## src/rtl/epc_slave_regs_if.sv

```systemverilog
// epc_slave_regs_if: EPC bus between the PS master and the PL register responder
// Ports: epc_cs_n/epc_addr/epc_be/epc_rnw/epc_rd_n/epc_wr_n/epc_data_i driven by master;
//        epc_data_o/epc_rdy driven by slave. Big-endian vectors, bit 0 is the MSB.
interface epc_slave_regs_if;
  logic        epc_cs_n;
  logic [0:31] epc_addr;
  logic [0:3]  epc_be;
  logic        epc_rnw;
  logic        epc_rd_n;
  logic        epc_wr_n;
  logic [0:31] epc_data_i;
  logic [0:31] epc_data_o;
  logic        epc_rdy;
  modport master (output epc_cs_n, epc_addr, epc_be, epc_rnw, epc_rd_n, epc_wr_n, epc_data_i,
                  input epc_data_o, epc_rdy);
  modport slave (input epc_cs_n, epc_addr, epc_be, epc_rnw, epc_rd_n, epc_wr_n, epc_data_i,
                 output epc_data_o, epc_rdy);
endinterface

```

## src/rtl/epc_slave_regs.sv

```systemverilog
// epc_slave_regs: EPC bus responder decoding read/write cycles into RW control and RO status registers
// Ports: clk, rst_n (async, active low); bus (epc_slave_regs_if.slave);
//        ctl_o (NREG x 32 control regs, reg k at [32k+31:32k]); ctl_wr_o (per-reg write pulse);
//        stat_i (NSTAT x 32 status inputs). With EPC_SLAVE_IRQ_EN defined: evt_i[31:0] and irq_o,
//        plus a write-1-to-clear pending register at index NREG+NSTAT.
module epc_slave_regs #(
  parameter int NREG        = 4,
  parameter int NSTAT       = 4,
  parameter int IDX_W       = 4,
  parameter int WAIT_STATES = 1
) (
  input  logic                  clk,
  input  logic                  rst_n,
  epc_slave_regs_if.slave       bus,
  output logic [NREG*32-1:0]    ctl_o,
  output logic [NREG-1:0]       ctl_wr_o,
  input  logic [NSTAT*32-1:0]   stat_i
`ifdef EPC_SLAVE_IRQ_EN
  ,
  input  logic [31:0]           evt_i,
  output logic                  irq_o
`endif
);
  localparam int IDX_LO = 30 - IDX_W;
  typedef enum logic [1:0] {S_IDLE, S_WAIT, S_ACK, S_HOLD} state_t;
  state_t                 state_q, state_d;
  logic [3:0]             cnt_q, cnt_d;
  logic [IDX_W-1:0]       idx_q, idx_d;
  logic [3:0]             be_q, be_d;
  logic                   rnw_q, rnw_d;
  logic [31:0]            wdat_q, wdat_d;
  logic                   rdy_q;
  logic [31:0]            rdat_q, rd_val, mask;
  logic [NREG-1:0][31:0]  ctl_q;
  logic [NREG-1:0]        ctl_wr_q;
  logic                   start, hold_done, ack, wr_go, unused_addr;
  assign start       = !bus.epc_cs_n && (!bus.epc_rd_n || !bus.epc_wr_n);
  assign hold_done   = bus.epc_cs_n || (bus.epc_rd_n && bus.epc_wr_n);
  assign ack         = state_q == S_ACK;
  assign wr_go       = ack && !rnw_q && |be_q;
  // be_q[3] holds epc_be[0], which enables the most significant byte
  assign mask        = {{8{be_q[3]}}, {8{be_q[2]}}, {8{be_q[1]}}, {8{be_q[0]}}};
  assign unused_addr = ^{bus.epc_addr[0:IDX_LO-1], bus.epc_addr[30:31]};
  assign bus.epc_rdy    = rdy_q;
  assign bus.epc_data_o = rdat_q;
  assign ctl_o          = ctl_q;
  assign ctl_wr_o       = ctl_wr_q;
  always_comb begin
    state_d = state_q;
    cnt_d   = cnt_q;
    idx_d   = idx_q;
    be_d    = be_q;
    rnw_d   = rnw_q;
    wdat_d  = wdat_q;
    case (state_q)
      S_IDLE: if (start) begin
        state_d = WAIT_STATES == 0 ? S_ACK : S_WAIT;
        cnt_d   = WAIT_STATES == 0 ? 4'd0 : 4'(WAIT_STATES - 1);
        idx_d   = bus.epc_addr[IDX_LO:29];
        be_d    = bus.epc_be;
        rnw_d   = (!bus.epc_rd_n && !bus.epc_wr_n) ? bus.epc_rnw : !bus.epc_rd_n;
        wdat_d  = bus.epc_data_i;
      end
      // losing chip select while waiting abandons the access without ack or commit
      S_WAIT: begin
        state_d = bus.epc_cs_n ? S_IDLE : cnt_q == 4'd0 ? S_ACK : S_WAIT;
        cnt_d   = (bus.epc_cs_n || cnt_q == 4'd0) ? 4'd0 : cnt_q - 4'd1;
      end
      S_ACK:   state_d = S_HOLD;
      default: state_d = hold_done ? S_IDLE : S_HOLD;
    endcase
  end
`ifdef EPC_SLAVE_IRQ_EN
  logic [31:0] evt_q, pend_q, pend_clr;
  logic        irq_q;
  assign pend_clr = (wr_go && idx_q == IDX_W'(NREG + NSTAT)) ? wdat_q & mask : 32'd0;
  assign irq_o    = irq_q;
  always_ff @(posedge clk or negedge rst_n)
    if (!rst_n) begin
      evt_q  <= '0;
      pend_q <= '0;
      irq_q  <= 1'b0;
    end else begin
      evt_q  <= evt_i;
      pend_q <= (pend_q & ~pend_clr) | (evt_i & ~evt_q);
      irq_q  <= |pend_q;
    end
`endif
  always_comb begin
    rd_val = '0;
    for (int k = 0; k < NREG; k++)
      if (idx_q == IDX_W'(k)) rd_val = ctl_q[k];
    for (int j = 0; j < NSTAT; j++)
      if (idx_q == IDX_W'(NREG + j)) rd_val = stat_i[32*j +: 32];
`ifdef EPC_SLAVE_IRQ_EN
    if (idx_q == IDX_W'(NREG + NSTAT)) rd_val = pend_q;
`endif
  end
  always_ff @(posedge clk or negedge rst_n)
    if (!rst_n) begin
      state_q  <= S_IDLE;
      cnt_q    <= '0;
      idx_q    <= '0;
      be_q     <= '0;
      rnw_q    <= 1'b0;
      wdat_q   <= '0;
      rdy_q    <= 1'b0;
      rdat_q   <= '0;
      ctl_q    <= '0;
      ctl_wr_q <= '0;
    end else begin
      state_q <= state_d;
      cnt_q   <= cnt_d;
      idx_q   <= idx_d;
      be_q    <= be_d;
      rnw_q   <= rnw_d;
      wdat_q  <= wdat_d;
      rdy_q   <= ack;
      if (ack && rnw_q) rdat_q <= rd_val;
      for (int k = 0; k < NREG; k++) begin
        ctl_wr_q[k] <= wr_go && idx_q == IDX_W'(k);
        if (wr_go && idx_q == IDX_W'(k)) ctl_q[k] <= (ctl_q[k] & ~mask) | (wdat_q & mask);
      end
    end
endmodule
```

## src/flat_wrapper.sv

```systemverilog
// flat-port wrapper written by rule: the top's interface ports become plain ports
module epc_slave_regs_flat 
#(
  parameter int NREG        = 4,
  parameter int NSTAT       = 4,
  parameter int IDX_W       = 4,
  parameter int WAIT_STATES = 1
)
  (clk, rst_n, ctl_o, ctl_wr_o, stat_i, bus_epc_cs_n, bus_epc_addr, bus_epc_be, bus_epc_rnw, bus_epc_rd_n, bus_epc_wr_n, bus_epc_data_i, bus_epc_data_o, bus_epc_rdy);
  epc_slave_regs_if bus_i ();
  input  logic clk;
  input  logic rst_n;
  output logic [NREG*32-1:0] ctl_o;
  output logic [NREG-1:0] ctl_wr_o;
  input  logic [NSTAT*32-1:0] stat_i;
  input wire logic [$bits(bus_i.epc_cs_n)-1:0] bus_epc_cs_n;
  input wire logic [$bits(bus_i.epc_addr)-1:0] bus_epc_addr;
  input wire logic [$bits(bus_i.epc_be)-1:0] bus_epc_be;
  input wire logic [$bits(bus_i.epc_rnw)-1:0] bus_epc_rnw;
  input wire logic [$bits(bus_i.epc_rd_n)-1:0] bus_epc_rd_n;
  input wire logic [$bits(bus_i.epc_wr_n)-1:0] bus_epc_wr_n;
  input wire logic [$bits(bus_i.epc_data_i)-1:0] bus_epc_data_i;
  output wire logic [$bits(bus_i.epc_data_o)-1:0] bus_epc_data_o;
  output wire logic [$bits(bus_i.epc_rdy)-1:0] bus_epc_rdy;
  assign bus_i.epc_cs_n = bus_epc_cs_n;
  assign bus_i.epc_addr = bus_epc_addr;
  assign bus_i.epc_be = bus_epc_be;
  assign bus_i.epc_rnw = bus_epc_rnw;
  assign bus_i.epc_rd_n = bus_epc_rd_n;
  assign bus_i.epc_wr_n = bus_epc_wr_n;
  assign bus_i.epc_data_i = bus_epc_data_i;
  assign bus_epc_data_o = bus_i.epc_data_o;
  assign bus_epc_rdy = bus_i.epc_rdy;
  epc_slave_regs #(.NREG(NREG), .NSTAT(NSTAT), .IDX_W(IDX_W), .WAIT_STATES(WAIT_STATES)) u_core (.clk(clk), .rst_n(rst_n), .bus(bus_i), .ctl_o(ctl_o), .ctl_wr_o(ctl_wr_o), .stat_i(stat_i));
endmodule
```

## config.mk

```make
export PLATFORM = ihp-sg13g2
export DESIGN_NAME = epc_slave_regs_flat
export DESIGN_NICKNAME = d
export VERILOG_FILES = /design/src/rtl/epc_slave_regs_if.sv /design/src/rtl/epc_slave_regs.sv /design/src/flat_wrapper.sv
export SDC_FILE = /design/constraint.sdc
export NUM_CORES = 1
export LEC_CHECK = 0
export ABC_AREA = 1
export BUFFER_PORTS_ARGS = -buffer_cell sg13g2_buf_2
export CORE_MARGIN = 20
export CORE_UTILIZATION = 48
export CTS_CLUSTER_DIAMETER = 60
export DETAILED_ROUTE_END_ITERATION = 8
export GPL_ROUTABILITY_DRIVEN = 0
export MAX_ROUTING_LAYER = Metal4
export PLACE_DENSITY_LB_ADDON = 0.08
export SYNTH_ARGS = -nofsm -noshare
export SYNTH_HDL_FRONTEND = slang
export SYNTH_SLANG_ARGS = --single-unit
```

## constraint.sdc

```tcl
create_clock -name clk -period 1 [get_ports clk]
set_input_delay 0.1 -clock clk [delete_from_list [all_inputs] [get_ports clk]]
set_output_delay 0.1 -clock clk [all_outputs]
set_load 0.02 [all_outputs]
```

## ihp-sg13g2_excerpts/config.mk

```make
# From ihp-sg13g2/config.mk (excerpt)
# A value set with ?= is a default, which the design's own settings replace.
export DONT_USE_CELLS += \
sg13g2_lgcp_1 \
sg13g2_sighold \
sg13g2_slgcp_1 \
sg13g2_dfrbp_2
export IO_PLACER_V ?= Metal2
export IO_PLACER_H ?= Metal3
export MIN_ROUTING_LAYER    ?= Metal2
export MAX_ROUTING_LAYER    ?= Metal5
```

## ihp-sg13g2_excerpts/tech.lef

```lef
# From ihp-sg13g2/lef/sg13g2_tech.lef (excerpt)
LAYER Metal1
  TYPE ROUTING ;
  DIRECTION HORIZONTAL ;
  PITCH 0.42 ;
  WIDTH 0.16 ;
END Metal1
LAYER Metal2
  TYPE ROUTING ;
  DIRECTION VERTICAL ;
  PITCH 0.48 ;
  WIDTH 0.20 ;
END Metal2
LAYER Metal3
  TYPE ROUTING ;
  DIRECTION HORIZONTAL ;
  PITCH 0.42 ;
  WIDTH 0.20 ;
END Metal3
LAYER Metal4
  TYPE ROUTING ;
  DIRECTION VERTICAL ;
  PITCH 0.48 ;
  WIDTH 0.20 ;
END Metal4
LAYER Metal5
  TYPE ROUTING ;
  DIRECTION HORIZONTAL ;
  PITCH 0.42 ;
  WIDTH 0.20 ;
END Metal5
# From ihp-sg13g2/lef/sg13g2_stdcell.lef (excerpt)
SITE CoreSite
  CLASS CORE ;
  SIZE 0.48 BY 3.78 ;
END CoreSite
```

## ihp-sg13g2_excerpts/setRC.tcl

```tcl
# From ihp-sg13g2/setRC.tcl (excerpt)
# Resistance in kohm and capacitance in pF, per um of wire. Final timing uses extracted values instead.
set_layer_rc -layer Metal2 -resistance 2.53519E-03 -capacitance 1.69121E-04
set_layer_rc -layer Metal3 -resistance 1.54329E-03 -capacitance 1.82832E-04
set_layer_rc -layer Metal4 -resistance 6.31424E-04 -capacitance 1.66454E-04
set_layer_rc -layer Metal5 -resistance 6.84051E-04 -capacitance 8.57431E-05
set_wire_rc -signal -resistance 2.07259E-03 -capacitance 1.73072E-04
set_wire_rc -clock -resistance 2.48603E-03 -capacitance 1.44812E-04
```

## ihp-sg13g2_excerpts/cells.lib

```liberty
/* Excerpt of the cell library that the flow read, with its values unchanged. It holds, for a
   selection of cell families, the type with the most total area after synthesis of the first run.
   Some cells of the worst setup path after layout of the first run are included. Some of that
   path's arcs have their delay table, in full. Further tables are examples, with their first few
   index points only. Other cells, attributes and tables are omitted. */
/* ihp-sg13g2/lib/sg13g2_stdcell_typ_1p20V_25C.lib */
library (sg13g2_stdcell_typ_1p20V_25C) {
  delay_model : table_lookup;
  capacitive_load_unit (1,pf);
  leakage_power_unit : "1pW";
  time_unit : "1ns";
  voltage_unit : "1V";
  input_threshold_pct_fall : 50;
  input_threshold_pct_rise : 50;
  nom_temperature : 25;
  nom_voltage : 1.2;
  output_threshold_pct_fall : 50;
  output_threshold_pct_rise : 50;
  slew_lower_threshold_pct_fall : 20;
  slew_lower_threshold_pct_rise : 20;
  slew_upper_threshold_pct_fall : 80;
  slew_upper_threshold_pct_rise : 80;
  operating_conditions (sg13g2_stdcell_typ_1p20V_25C) {
    process : 1;
    temperature : 25;
    voltage : 1.2;
  }
  lu_table_template (TIMING_DELAY_7x7ds1) {
    variable_1 : input_net_transition;
    variable_2 : total_output_net_capacitance;
  }
  power_lut_template (passive_POWER_7x1ds1) {
    variable_1 : input_transition_time;
  }
  cell (sg13g2_buf_8) {
    area : 23.5872;
    cell_leakage_power : 692.69;
    pin (X) {
      direction : "output";
      function : "A";
      timing () {
        related_pin : "A";
        timing_sense : positive_unate;
        timing_type : combinational;
        cell_rise (TIMING_DELAY_7x7ds1) {
          index_1 ("0.0186, 0.0966, 0.174, 0.3294, 0.6408, 1.263, 2.5074");
          index_2 ("0.001, 0.1872, 0.312, 0.5184, 0.864, 1.44, 2.4");
          values ( \
            "0.0558704, 0.128711, 0.172578, 0.244419, 0.365035, 0.565099, 0.898737", \
            "0.0936785, 0.167695, 0.211413, 0.283443, 0.403843, 0.604508, 0.938082", \
            "0.118276, 0.194256, 0.23788, 0.309986, 0.430223, 0.630608, 0.964049", \
            "0.153844, 0.234287, 0.277558, 0.348997, 0.468887, 0.668695, 1.00243", \
            "0.202884, 0.292883, 0.335451, 0.406911, 0.526009, 0.725633, 1.05896", \
            "0.269509, 0.377137, 0.419155, 0.489546, 0.608051, 0.806617, 1.13888", \
            "0.359444, 0.487487, 0.536873, 0.606497, 0.725066, 0.923544, 1.25452" \
          );
        }
      }
    }
    pin (A) {
      direction : "input";
      capacitance : 0.00856578;
    }
  }
  cell (sg13g2_dfrbpq_1) {
    area : 48.9888;
    cell_leakage_power : 510.516;
    pin (Q) {
      direction : "output";
      function : "IQ";
    }
    pin (CLK) {
      direction : "input";
      capacitance : 0.00276968;
      internal_power () {
        rise_power (passive_POWER_7x1ds1) {
          index_1 ("0.0186, 0.0966, 0.174");
          values ( \
            "0.0110468, 0.0106605, 0.0106869" \
          );
        }
      }
    }
    pin (D) {
      direction : "input";
      capacitance : 0.00141962;
    }
    pin (RESET_B) {
      direction : "input";
      capacitance : 0.00508666;
    }
    ff (IQ,IQN) {
      clear : "RESET_B'";
      clocked_on : "CLK";
      next_state : "D";
    }
  }
  cell (sg13g2_inv_2) {
    area : 7.2576;
    pin (Y) {
      direction : "output";
      function : "!(A)";
      timing () {
        related_pin : "A";
        timing_sense : negative_unate;
        timing_type : combinational;
        cell_fall (TIMING_DELAY_7x7ds1) {
          index_1 ("0.0186, 0.0966, 0.174, 0.3294, 0.6408, 1.263, 2.5074");
          index_2 ("0.001, 0.0468, 0.078, 0.1296, 0.216, 0.36, 0.6");
          values ( \
            "0.0173028, 0.0716669, 0.106156, 0.163123, 0.258475, 0.417396, 0.68226", \
            "0.0342181, 0.117249, 0.15504, 0.213225, 0.308645, 0.46743, 0.732307", \
            "0.0429622, 0.15119, 0.195612, 0.259395, 0.357625, 0.516723, 0.781222", \
            "0.0539328, 0.201876, 0.259013, 0.336465, 0.4471, 0.613105, 0.878538", \
            "0.0687964, 0.27678, 0.354385, 0.456963, 0.594909, 0.787725, 1.07158", \
            "0.0883517, 0.380479, 0.491683, 0.632519, 0.819937, 1.06572, 1.40555", \
            "0.113438, 0.515765, 0.676644, 0.88139, 1.14059, 1.48104, 1.92428" \
          );
        }
      }
    }
    pin (A) {
      direction : "input";
      capacitance : 0.00567488;
    }
  }
  cell (sg13g2_mux2_1) {
    area : 18.144;
    cell_leakage_power : 246.339;
    pin (X) {
      direction : "output";
      function : "(!S*A0)+(S*A1)";
    }
    pin (A0) {
      direction : "input";
      capacitance : 0.00278055;
    }
    pin (A1) {
      direction : "input";
      capacitance : 0.00288461;
    }
    pin (S) {
      direction : "input";
      capacitance : 0.00505031;
    }
  }
  cell (sg13g2_nand2_1) {
    area : 7.2576;
    cell_leakage_power : 81.2456;
    pin (Y) {
      direction : "output";
      function : "!(A*B)";
    }
    pin (A) {
      direction : "input";
      capacitance : 0.00288593;
    }
    pin (B) {
      direction : "input";
      capacitance : 0.00297812;
    }
  }
  cell (sg13g2_nand2_2) {
    area : 10.8864;
    pin (Y) {
      direction : "output";
      function : "!(A*B)";
      timing () {
        related_pin : "A";
        timing_sense : negative_unate;
        timing_type : combinational;
        cell_fall (TIMING_DELAY_7x7ds1) {
          index_1 ("0.0186, 0.0966, 0.174, 0.3294, 0.6408, 1.263, 2.5074");
          index_2 ("0.001, 0.0468, 0.078, 0.1296, 0.216, 0.36, 0.6");
          values ( \
            "0.027759, 0.128487, 0.194985, 0.3049, 0.488909, 0.795165, 1.30555", \
            "0.0486642, 0.169885, 0.237191, 0.347275, 0.531201, 0.837848, 1.34838", \
            "0.0604594, 0.205843, 0.277278, 0.388975, 0.572965, 0.879277, 1.39052", \
            "0.0763355, 0.262417, 0.345925, 0.467489, 0.655471, 0.962134, 1.4726", \
            "0.099341, 0.346731, 0.452737, 0.598365, 0.809961, 1.12933, 1.64114", \
            "0.131764, 0.467953, 0.607116, 0.796369, 1.05556, 1.42464, 1.97195", \
            "0.178595, 0.631576, 0.82412, 1.07624, 1.41814, 1.88283, 2.53313" \
          );
        }
      }
    }
    pin (A) {
      direction : "input";
      capacitance : 0.00559162;
    }
    pin (B) {
      direction : "input";
      capacitance : 0.00571313;
    }
  }
  cell (sg13g2_nor2_1) {
    area : 7.2576;
    cell_leakage_power : 82.9235;
    pin (Y) {
      direction : "output";
      function : "!(A+B)";
    }
    pin (A) {
      direction : "input";
      capacitance : 0.00304068;
    }
    pin (B) {
      direction : "input";
      capacitance : 0.00291906;
    }
  }
}
```

* Use of the excerpt's cells after synthesis of the first run
** Cells by type
- dfrbpq_1 :: number 212, total area 10385.6 um^2
- nand2_1 :: number 535, total area 3882.8 um^2
- mux2_1 :: number 36, total area 653.2 um^2
- nor2_1 :: number 89, total area 645.9 um^2
- buf_8 :: number 16, total area 377.4 um^2
- nand2_2 :: number 16, total area 174.2 um^2
- inv_2 :: number 1, total area 7.3 um^2
- other types (13) :: number 483, total area 4247.5 um^2
- total :: number 1388, total area 20373.9 um^2

* Slew, load and delay along the final worst setup path of the first run
With extracted wires. A load is pins plus wire; the timer also models wire resistance, so a delay can differ from the table's value at that load.
** Launch
- Kind :: register to register
- Clock arrival at the launching flip-flop :: 0.2884 ns
** Arc by arc
- dfrbpq_2 :: timing arc CLK->Q, edges rise->rise, input wire delay 0.0000 ns, input slew 0.0245 ns, load capacitance 0.0136 pF, cell delay 0.1899 ns
- inv_2 :: timing arc A->Y, edges rise->fall, input wire delay 0.0002 ns, input slew 0.0410 ns, load capacitance 0.0103 pF, cell delay 0.0348 ns
- nor2_2 :: timing arc A->Y, edges fall->rise, input wire delay 0.0001 ns, input slew 0.0248 ns, load capacitance 0.0096 pF, cell delay 0.0670 ns
- nand3_1 :: timing arc B->Y, edges rise->fall, input wire delay 0.0001 ns, input slew 0.0586 ns, load capacitance 0.0060 pF, cell delay 0.0979 ns
- buf_4 :: timing arc A->X, edges fall->fall, input wire delay 0.0001 ns, input slew 0.0746 ns, load capacitance 0.0308 pF, cell delay 0.1100 ns
- nor2_2 :: timing arc B->Y, edges fall->rise, input wire delay 0.0003 ns, input slew 0.0383 ns, load capacitance 0.0222 pF, cell delay 0.1040 ns
- buf_8 :: timing arc A->X, edges rise->rise, input wire delay 0.0002 ns, input slew 0.1081 ns, load capacitance 0.0437 pF, cell delay 0.1141 ns
- buf_16 :: timing arc A->X, edges rise->rise, input wire delay 0.0008 ns, input slew 0.0374 ns, load capacitance 0.0336 pF, cell delay 0.0713 ns
- nand2_2 :: timing arc A->Y, edges rise->fall, input wire delay 0.0011 ns, input slew 0.0229 ns, load capacitance 0.0507 pF, cell delay 0.1386 ns
- nand2_2 :: timing arc B->Y, edges fall->rise, input wire delay 0.0009 ns, input slew 0.1642 ns, load capacitance 0.0090 pF, cell delay 0.0777 ns
- nand2_2 :: timing arc A->Y, edges rise->fall, input wire delay 0.0001 ns, input slew 0.0562 ns, load capacitance 0.0022 pF, cell delay 0.0406 ns
** At the end point
- Data arrival time :: 1.3383 ns
- Required time :: 1.1712 ns
- Path slack :: -0.1671 ns

==> metrics.yaml, run 1 <==
area_enclosed_by_the_die_boundary_sq_mm: 0.0605
drt_first_pass_iters: 4
worst-slew-pin-transition_ps: 239
crit_path_max_incr_delay_ps: 190
final_max_slew_viol_count: 0
dp_worst_setup_slack_ps: -333
yosys_warnings: 1
finalNetCount: 2215
seq_power_share_pct: 46.0
final_min_period_over_clock_period_pct: 117
layout-area-overhead-vs-synth_pct: 49.1
seq_area_frac_synth_pct: 51.0
power.static_leakage_nw: 966
worst_setup_end_kind: "flop"
critical-path-top-delay-family: "simple AND/OR/NAND/NOR gates"
postRouteAntennaNets: 0
yosysUniqueCellTypes: 20
grt_start_max_net_pins: 9
detailedRoute.firstIterationViolations: 686
crit_chain: "inv_2, nor2_2, nand3_1, buf_4, nor2_2, buf_8, buf_16, nand2_2, nand2_2, nand2_2"
fin_total_pwr_mw: 37.8
mostFrequentLayoutCells: "buf_2, nand3_1, nand2_1"
clock_power_share_pct: 22.2
timing.setup.critical_path_class: "flop to flop"
htree_num_levels: 3
fp.dieH_um: 246
grt.overflow.total: 0
area_of_combinational_cells_with_multiple_inputs_sq_mm: 0.00977
drive_above_1_share_pct: 41.7
ctsRootBufferMaster: "buf_8"
fin_setup_tns_ps: -15860
dpl_cell_area_sq_mm: 0.0253
finalCoreUtilization_pct: 73.8
critPathMaxFanout: 8
switching_share_pct: 29.0
synthesis.instances: 1388
drv_fanout: 0
tritoncts.num_buffers: 40
powerDensity_mw_per_mm2: 1250
grt_pass1_vias: 11800
timing.final.ws_setup_ps: -167
cts.sink_count: 212
cp_max_delay_cell: "dfrbpq_2"
yosys.area.top_type_share_pct: 51.0
start_kind: "flop"
synth.cell_area_sq_mm: 0.0204
overall_routed_net_length_um: 60600
initial_core_utilization_pct: 49.5
post-dp-hpwl_um: 47900
detail_route.vias_per_cell: 5.75
average_wire_per_standard_cell_um: 29.9
fillCellCount: 1847
worstSkewPairLatency_ps: 290
synthesis.nets: 1590
violated_checks: "setup timing"
max_transition_margin_pct: 90.5
clockBufferDepth: 3
final_common_cell: "buf_2"
finClkSkew_ps: 6.60
worstPathRequired_ps: 1170
holdCritPathClass: "input port to flop"
p_int_mw: 26.9
antenna_violations_before_repair: 0
synthTopCellsByArea: "dfrbpq_1, nand2_1, nand3_1"
hold_viol_final: 0
sequential_cell_area_sq_mm: 0.0104
grt_pass1_wl_um: 88400
worst_vdd_rail_ir_drop_uv: 61400
place.port_buffers: 338
num_io_pins: 367
max_clock_freq_mhz: 857
well_tap_count: 0
timing.max_cap.violations: 0
synth-main-ff-cell: "dfrbpq_1"
switching_power_mw: 11.0
buffer_and_inverter_count_on_the_worst_path: 4
fp-row-count: 53
fp.coreArea_sq_mm: 0.0412
n_antenna_cell: 0
period_needed_ps: 1170
setup_viol: 161
drc_errors: 0
synthDominantAreaCellType: "dfrbpq_1"
critical-path-top-cell-by-count: "nand2_2"
rsz0062_at_grt: "true"
cts.reportedPaths.clkPinSlew_ps: 20
die_width_um: 246
p_comb_share_pct: 31.8
synthesis.area_per_instance_sq_um: 14.7
outcome: "complete, but fails checks"
synth-seq-cells: 212
post-route-cell-area_sq_mm: 0.0304
tritoncts: "built"
groute.usage.overall_pct: 17.5
vias: 11600
cp.arrival_ps: 1340
kinds of logic (layout without fill, tap and decap cells):
family	count (synthesis)	in the layout	synth area share (%)
muxes	36	36	3.21
DFF	212	212	51.0
AOI/OAI and AO/OA	17	17	0.757
buffers and inverters	112	748	5.41
and+or+nand+nor	1011	1011	39.7
flip-flops by register name, summed over array words and instances (netlist names), 2 cells and up:
| signal | flops |
|---|---|
| u_core.be_q | 4 |
| u_core.bus.epc_data_o | 32 |
| u_core.cnt_q | 4 |
| u_core.ctl_o | 128 |
| u_core.ctl_wr_o | 4 |
| u_core.idx_q | 4 |
| u_core.state_q | 2 |
| u_core.wdat_q | 32 |
per-layer routing:
metal	GRT usage [%]	part of all wire (%)	up-vias	wire, um
Metal1	-	-	5994	-
Metal2	31.4	53	5372	32000
Metal3	20.1	44	269	26600
Metal4	0.380	3.2	0	1960
Metal5	-	0	-	0
cell usage after synthesis, types with 7 or more instances:
master    count
nand2_1     535
nand3_1     346
dfrbpq_1    212
nor2_1       89
buf_1        48
mux2_1       36
buf_2        31
buf_8        16
inv_1        16
nand2_2      16
nor2b_1      13
a21oi_1       9
o21ai_1       8
nor3_1        7
final timing paths:
| check | depth (start not counted) | slack (ps) | from | end |
|---|---|---|---|---|
| max reg2reg | 10 | -170 | u_core.state_q[1]$_DFFE_PN0P_ | u_core.ctl_o[91]$_DFFE_PN0P_ |
| min reg2reg | 2 | 290 | u_core.bus.epc_data_o[25]$_DFFE_PN0P_ | u_core.bus.epc_data_o[25]$_DFFE_PN0P_ |
| max in group asynchronous | 4 | 500 | rst_n | u_core.bus.epc_data_o[12]$_DFFE_PN0P_ |
| min in group asynchronous | 3 | 230 | rst_n | u_core.ctl_o[114]$_DFFE_PN0P_ |
| min | 2 | 30 | bus_epc_data_i[19] | u_core.wdat_q[19]$_DFFE_PN0P_ |
| max | 10 | -170 | u_core.state_q[1]$_DFFE_PN0P_ | u_core.ctl_o[91]$_DFFE_PN0P_ |
power by group through the flow:
stage | sequential, mW | combinational (mW) | clock (mW)
CTS | 17.3 | 11.0 | 8.40
detailed placement | 17.3 | 10.1 | 0
finish | 17.4 | 12.0 | 8.39
global route | 17.7 | 12.9 | 8.73
floorplan | 17.6 | 3.97 | 0
global placement | 17.3 | 9.95 | 0
through the flow:
stage | hold WS [ps] | instances
after floorplan | 197 | 1388
after global placement | 282 | 1885
after detailed placement | 286 | 1886
after CTS | 2.37 | 1999
after global routing | 1.34 | 2024
final | 25.0 | 2024
final cells by class:
type	count	share of cell area (%)
repair buffers	678	27.2
multi-input cells	1064	32.2
flip-flops and latches	212	34.2
clock inverters	8	0.173
inverters	17	0.353
clock buffers	45	5.86
what timing repair did:
action / CTS / global route
setup buffers: 33 / 24
hold buffers: 27 / 8
pin swaps: 14 / 44
resized for setup: 169 / 238
setup endpoints to repair: 165 / 198
endpoints found under the hold margin: 27 / 8
Power figures use the tool's default switching activity.
==> run 2, diff against run 1 <==
--- a/config.mk
+++ b/config.mk
@@ -14,6 +14,7 @@
 export GPL_ROUTABILITY_DRIVEN = 0
 export MAX_ROUTING_LAYER = Metal4
 export PLACE_DENSITY_LB_ADDON = 0.08
+export SETUP_SLACK_MARGIN = 0.05
 export SYNTH_ARGS = -nofsm -noshare
 export SYNTH_HDL_FRONTEND = slang
 export SYNTH_SLANG_ARGS = --single-unit
==> metrics.yaml, run 2 (synthesis results as in run 1) <==
outcome: "complete, but fails checks"
violated_checks: "setup timing"
drv_fanout: 0  # unchanged
worst_setup_end_kind: "flop"
reg2regPathDepth: 9  # -1
finalNetCount: 2238  # +1.0%
fp.coreArea_sq_mm: 0.0412  # unchanged
finClkSkew_ps: 9.83  # +3.24 ps
tritoncts.num_buffers: 40  # unchanged
tritoncts: "built"
drc_errors: 0  # unchanged
power.static_leakage_nw: 945  # -2.1%
mostFrequentLayoutCells: "buf_2, nand3_1, nand2_1"
detailroute.wirelength.metal3_um: 27600  # +3.5%
detail_route.vias_per_cell: 5.87  # +2.1%
fin_setup_tns_ps: -16060  # -199 ps
worstPathRequired_ps: 1170  # about the same
detailedRoute.firstIterationViolations: 756  # +10%
htree_num_levels: 3  # unchanged
final_common_cell: "buf_2"
dpl_cell_area_sq_mm: 0.0257  # +1.3%
start_kind: "flop"
clockBufferDepth: 3  # unchanged
average_wire_per_standard_cell_um: 30.6  # +2.1%
worstSkewPairLatency_ps: 290  # about the same
critPathCapture: "u_core.ctl_o[15]$_DFFE_PN0P_"
drt_first_pass_iters: 4  # unchanged
post-dp-hpwl_um: 48300  # +0.89%
area_enclosed_by_the_die_boundary_sq_mm: 0.0605  # unchanged
grt_pass1_wl_um: 91300  # +3.2%
critPathMaxFanout: 6  # -2
rsz0062_at_grt: "true"
grt_start_max_net_pins: 9  # unchanged
routedLengthmetal2_um: 32600  # +1.9%
n_antenna_cell: 0  # unchanged
post-route-cell-area_sq_mm: 0.0313  # +3.1%
final_min_period_over_clock_period_pct: 113  # -3.4 points
ctsRootBufferMaster: "buf_8"
holdCritPathClass: "input port to flop"
period_needed_ps: 1130  # -34.0 ps
postRouteAntennaNets: 0  # unchanged
worst_reg2reg_endpoint: "u_core.ctl_o[15]$_DFFE_PN0P_"
cts.sink_count: 212  # unchanged
layout-area-overhead-vs-synth_pct: 53.7
timing.max_cap.violations: 0  # unchanged
worst-slew-pin-transition_ps: 227  # -12.2 ps
cp.arrival_ps: 1300  # -40 ps
setup_viol: 196  # +22%
max_clock_freq_mhz: 883  # +3.0%
groute.usage.overall_pct: 18.1  # +0.59 points
overall_routed_net_length_um: 62600  # +3.4%
num_io_pins: 367  # unchanged
grt.overflow.total: 0  # unchanged
well_tap_count: 0  # unchanged
setup.worst_path.start: "u_core.idx_q[3]$_DFFE_PN0P_"
dp_worst_setup_slack_ps: -454  # -121 ps
fp.dieH_um: 246  # unchanged
largest_register_ffs: 128  # unchanged
timing.setup.critical_path_class: "flop to flop"
fp-row-count: 53  # unchanged
max_transition_margin_pct: 91.0  # +0.49 points
grt_pass1_vias: 12100  # +2.5%
timing.final.ws_setup_ps: -133  # +34.0 ps
worst_vdd_rail_ir_drop_uv: 28000  # -54%
powerDensity_mw_per_mm2: 1250  # +0.71%
antenna_violations_before_repair: 0  # unchanged
hold_viol_final: 0  # unchanged
vias: 12000  # +3.4%
place.port_buffers: 338  # unchanged
timing.rr.start: "u_core.idx_q[3]$_DFFE_PN0P_"
timing.reg2reg.setup_slack_ps: -130  # +30 ps
final_max_slew_viol_count: 0  # unchanged
initial_core_utilization_pct: 49.5  # unchanged
die_width_um: 246  # unchanged
metal4_wirelength_um: 2500  # +27%
cts.reportedPaths.clkPinSlew_ps: 20  # about the same
drive_above_1_share_pct: 45.1  # +3.3 points
run 2: final cells by class:
type                       instances  area [sq um]
timing repair buffer             701          9010
clock inverter                    13          98.0
inverter                          17           120
multi-input combinational       1064          9950
clock buffer                      43          1730
sequential                       212         10400
fill                            1720          9850
run 2: worst min-delay path by stage:
stage | start | to | cells past startpoint
after floorplan | rst_n | u_core.be_q[0]$_DFFE_PN0P_ | 0
after global placement | u_core.bus.epc_data_o[25]$_DFFE_PN0P_ | u_core.bus.epc_data_o[25]$_DFFE_PN0P_ | 2
after detailed placement | u_core.bus.epc_data_o[3]$_DFFE_PN0P_ | u_core.bus.epc_data_o[3]$_DFFE_PN0P_ | 2
after CTS | bus_epc_data_i[19] | u_core.wdat_q[19]$_DFFE_PN0P_ | 2
after global routing | bus_epc_data_i[23] | u_core.wdat_q[23]$_DFFE_PN0P_ | 2
final | bus_epc_data_i[23] | u_core.wdat_q[23]$_DFFE_PN0P_ | 2
run 2: critical path, cell delays in order (launching register included):
cell	delay [ps]
dfrbpq_2	200
nor2_2	110
buf_8	120
nand2_1	80
nor2_2	130
buf_8	130
nand2_2	80
buf_4	110
nand2_2	30
nand2_1	40
run 2: repair_timing:
| item | in CTS | in global routing |
|---|---|---|
| gates cloned | 0 | 0 |
| hold buffers | 35 | 3 |
| setup buffers | 50 | 24 |
| endpoints found under the hold margin | 35 | 3 |
| gates resized for setup | 215 | 270 |
| endpoints found under the setup margin | 200 | 207 |
| pin swaps | 41 | 70 |
run 2: per-stage QoR:
| stage | power, mW | util, % | instances | hold WS [ps] |
|---|---|---|---|---|
| after floorplan | 21.7 | - | 1388 | 197 |
| after global placement | 27.5 | 62.3 | 1898 | 283 |
| after detailed placement | 27.7 | 62.4 | 1899 | 284 |
| after CTS | 37.7 | 71.9 | 2029 | 4.10 |
| after global routing | 40.8 | 76.1 | 2050 | -2.19 |
| final | 39.3 | 76.1 | 2050 | 21.1 |
run 2: where the power goes:
group          internal, mW  switching [mW]
clock network          5.59            2.79
registers              15.4            2.03
logic                  6.75            6.69
total                  27.8            11.5
run 2: layer usage:
layer	vias to the layer above	part of all wire, %	global-route usage, %
Metal2	5587	52	32.9
Metal1	6054	-	-
Metal5	-	0	-
Metal3	387	44	20.8
Metal4	0	4.0	0
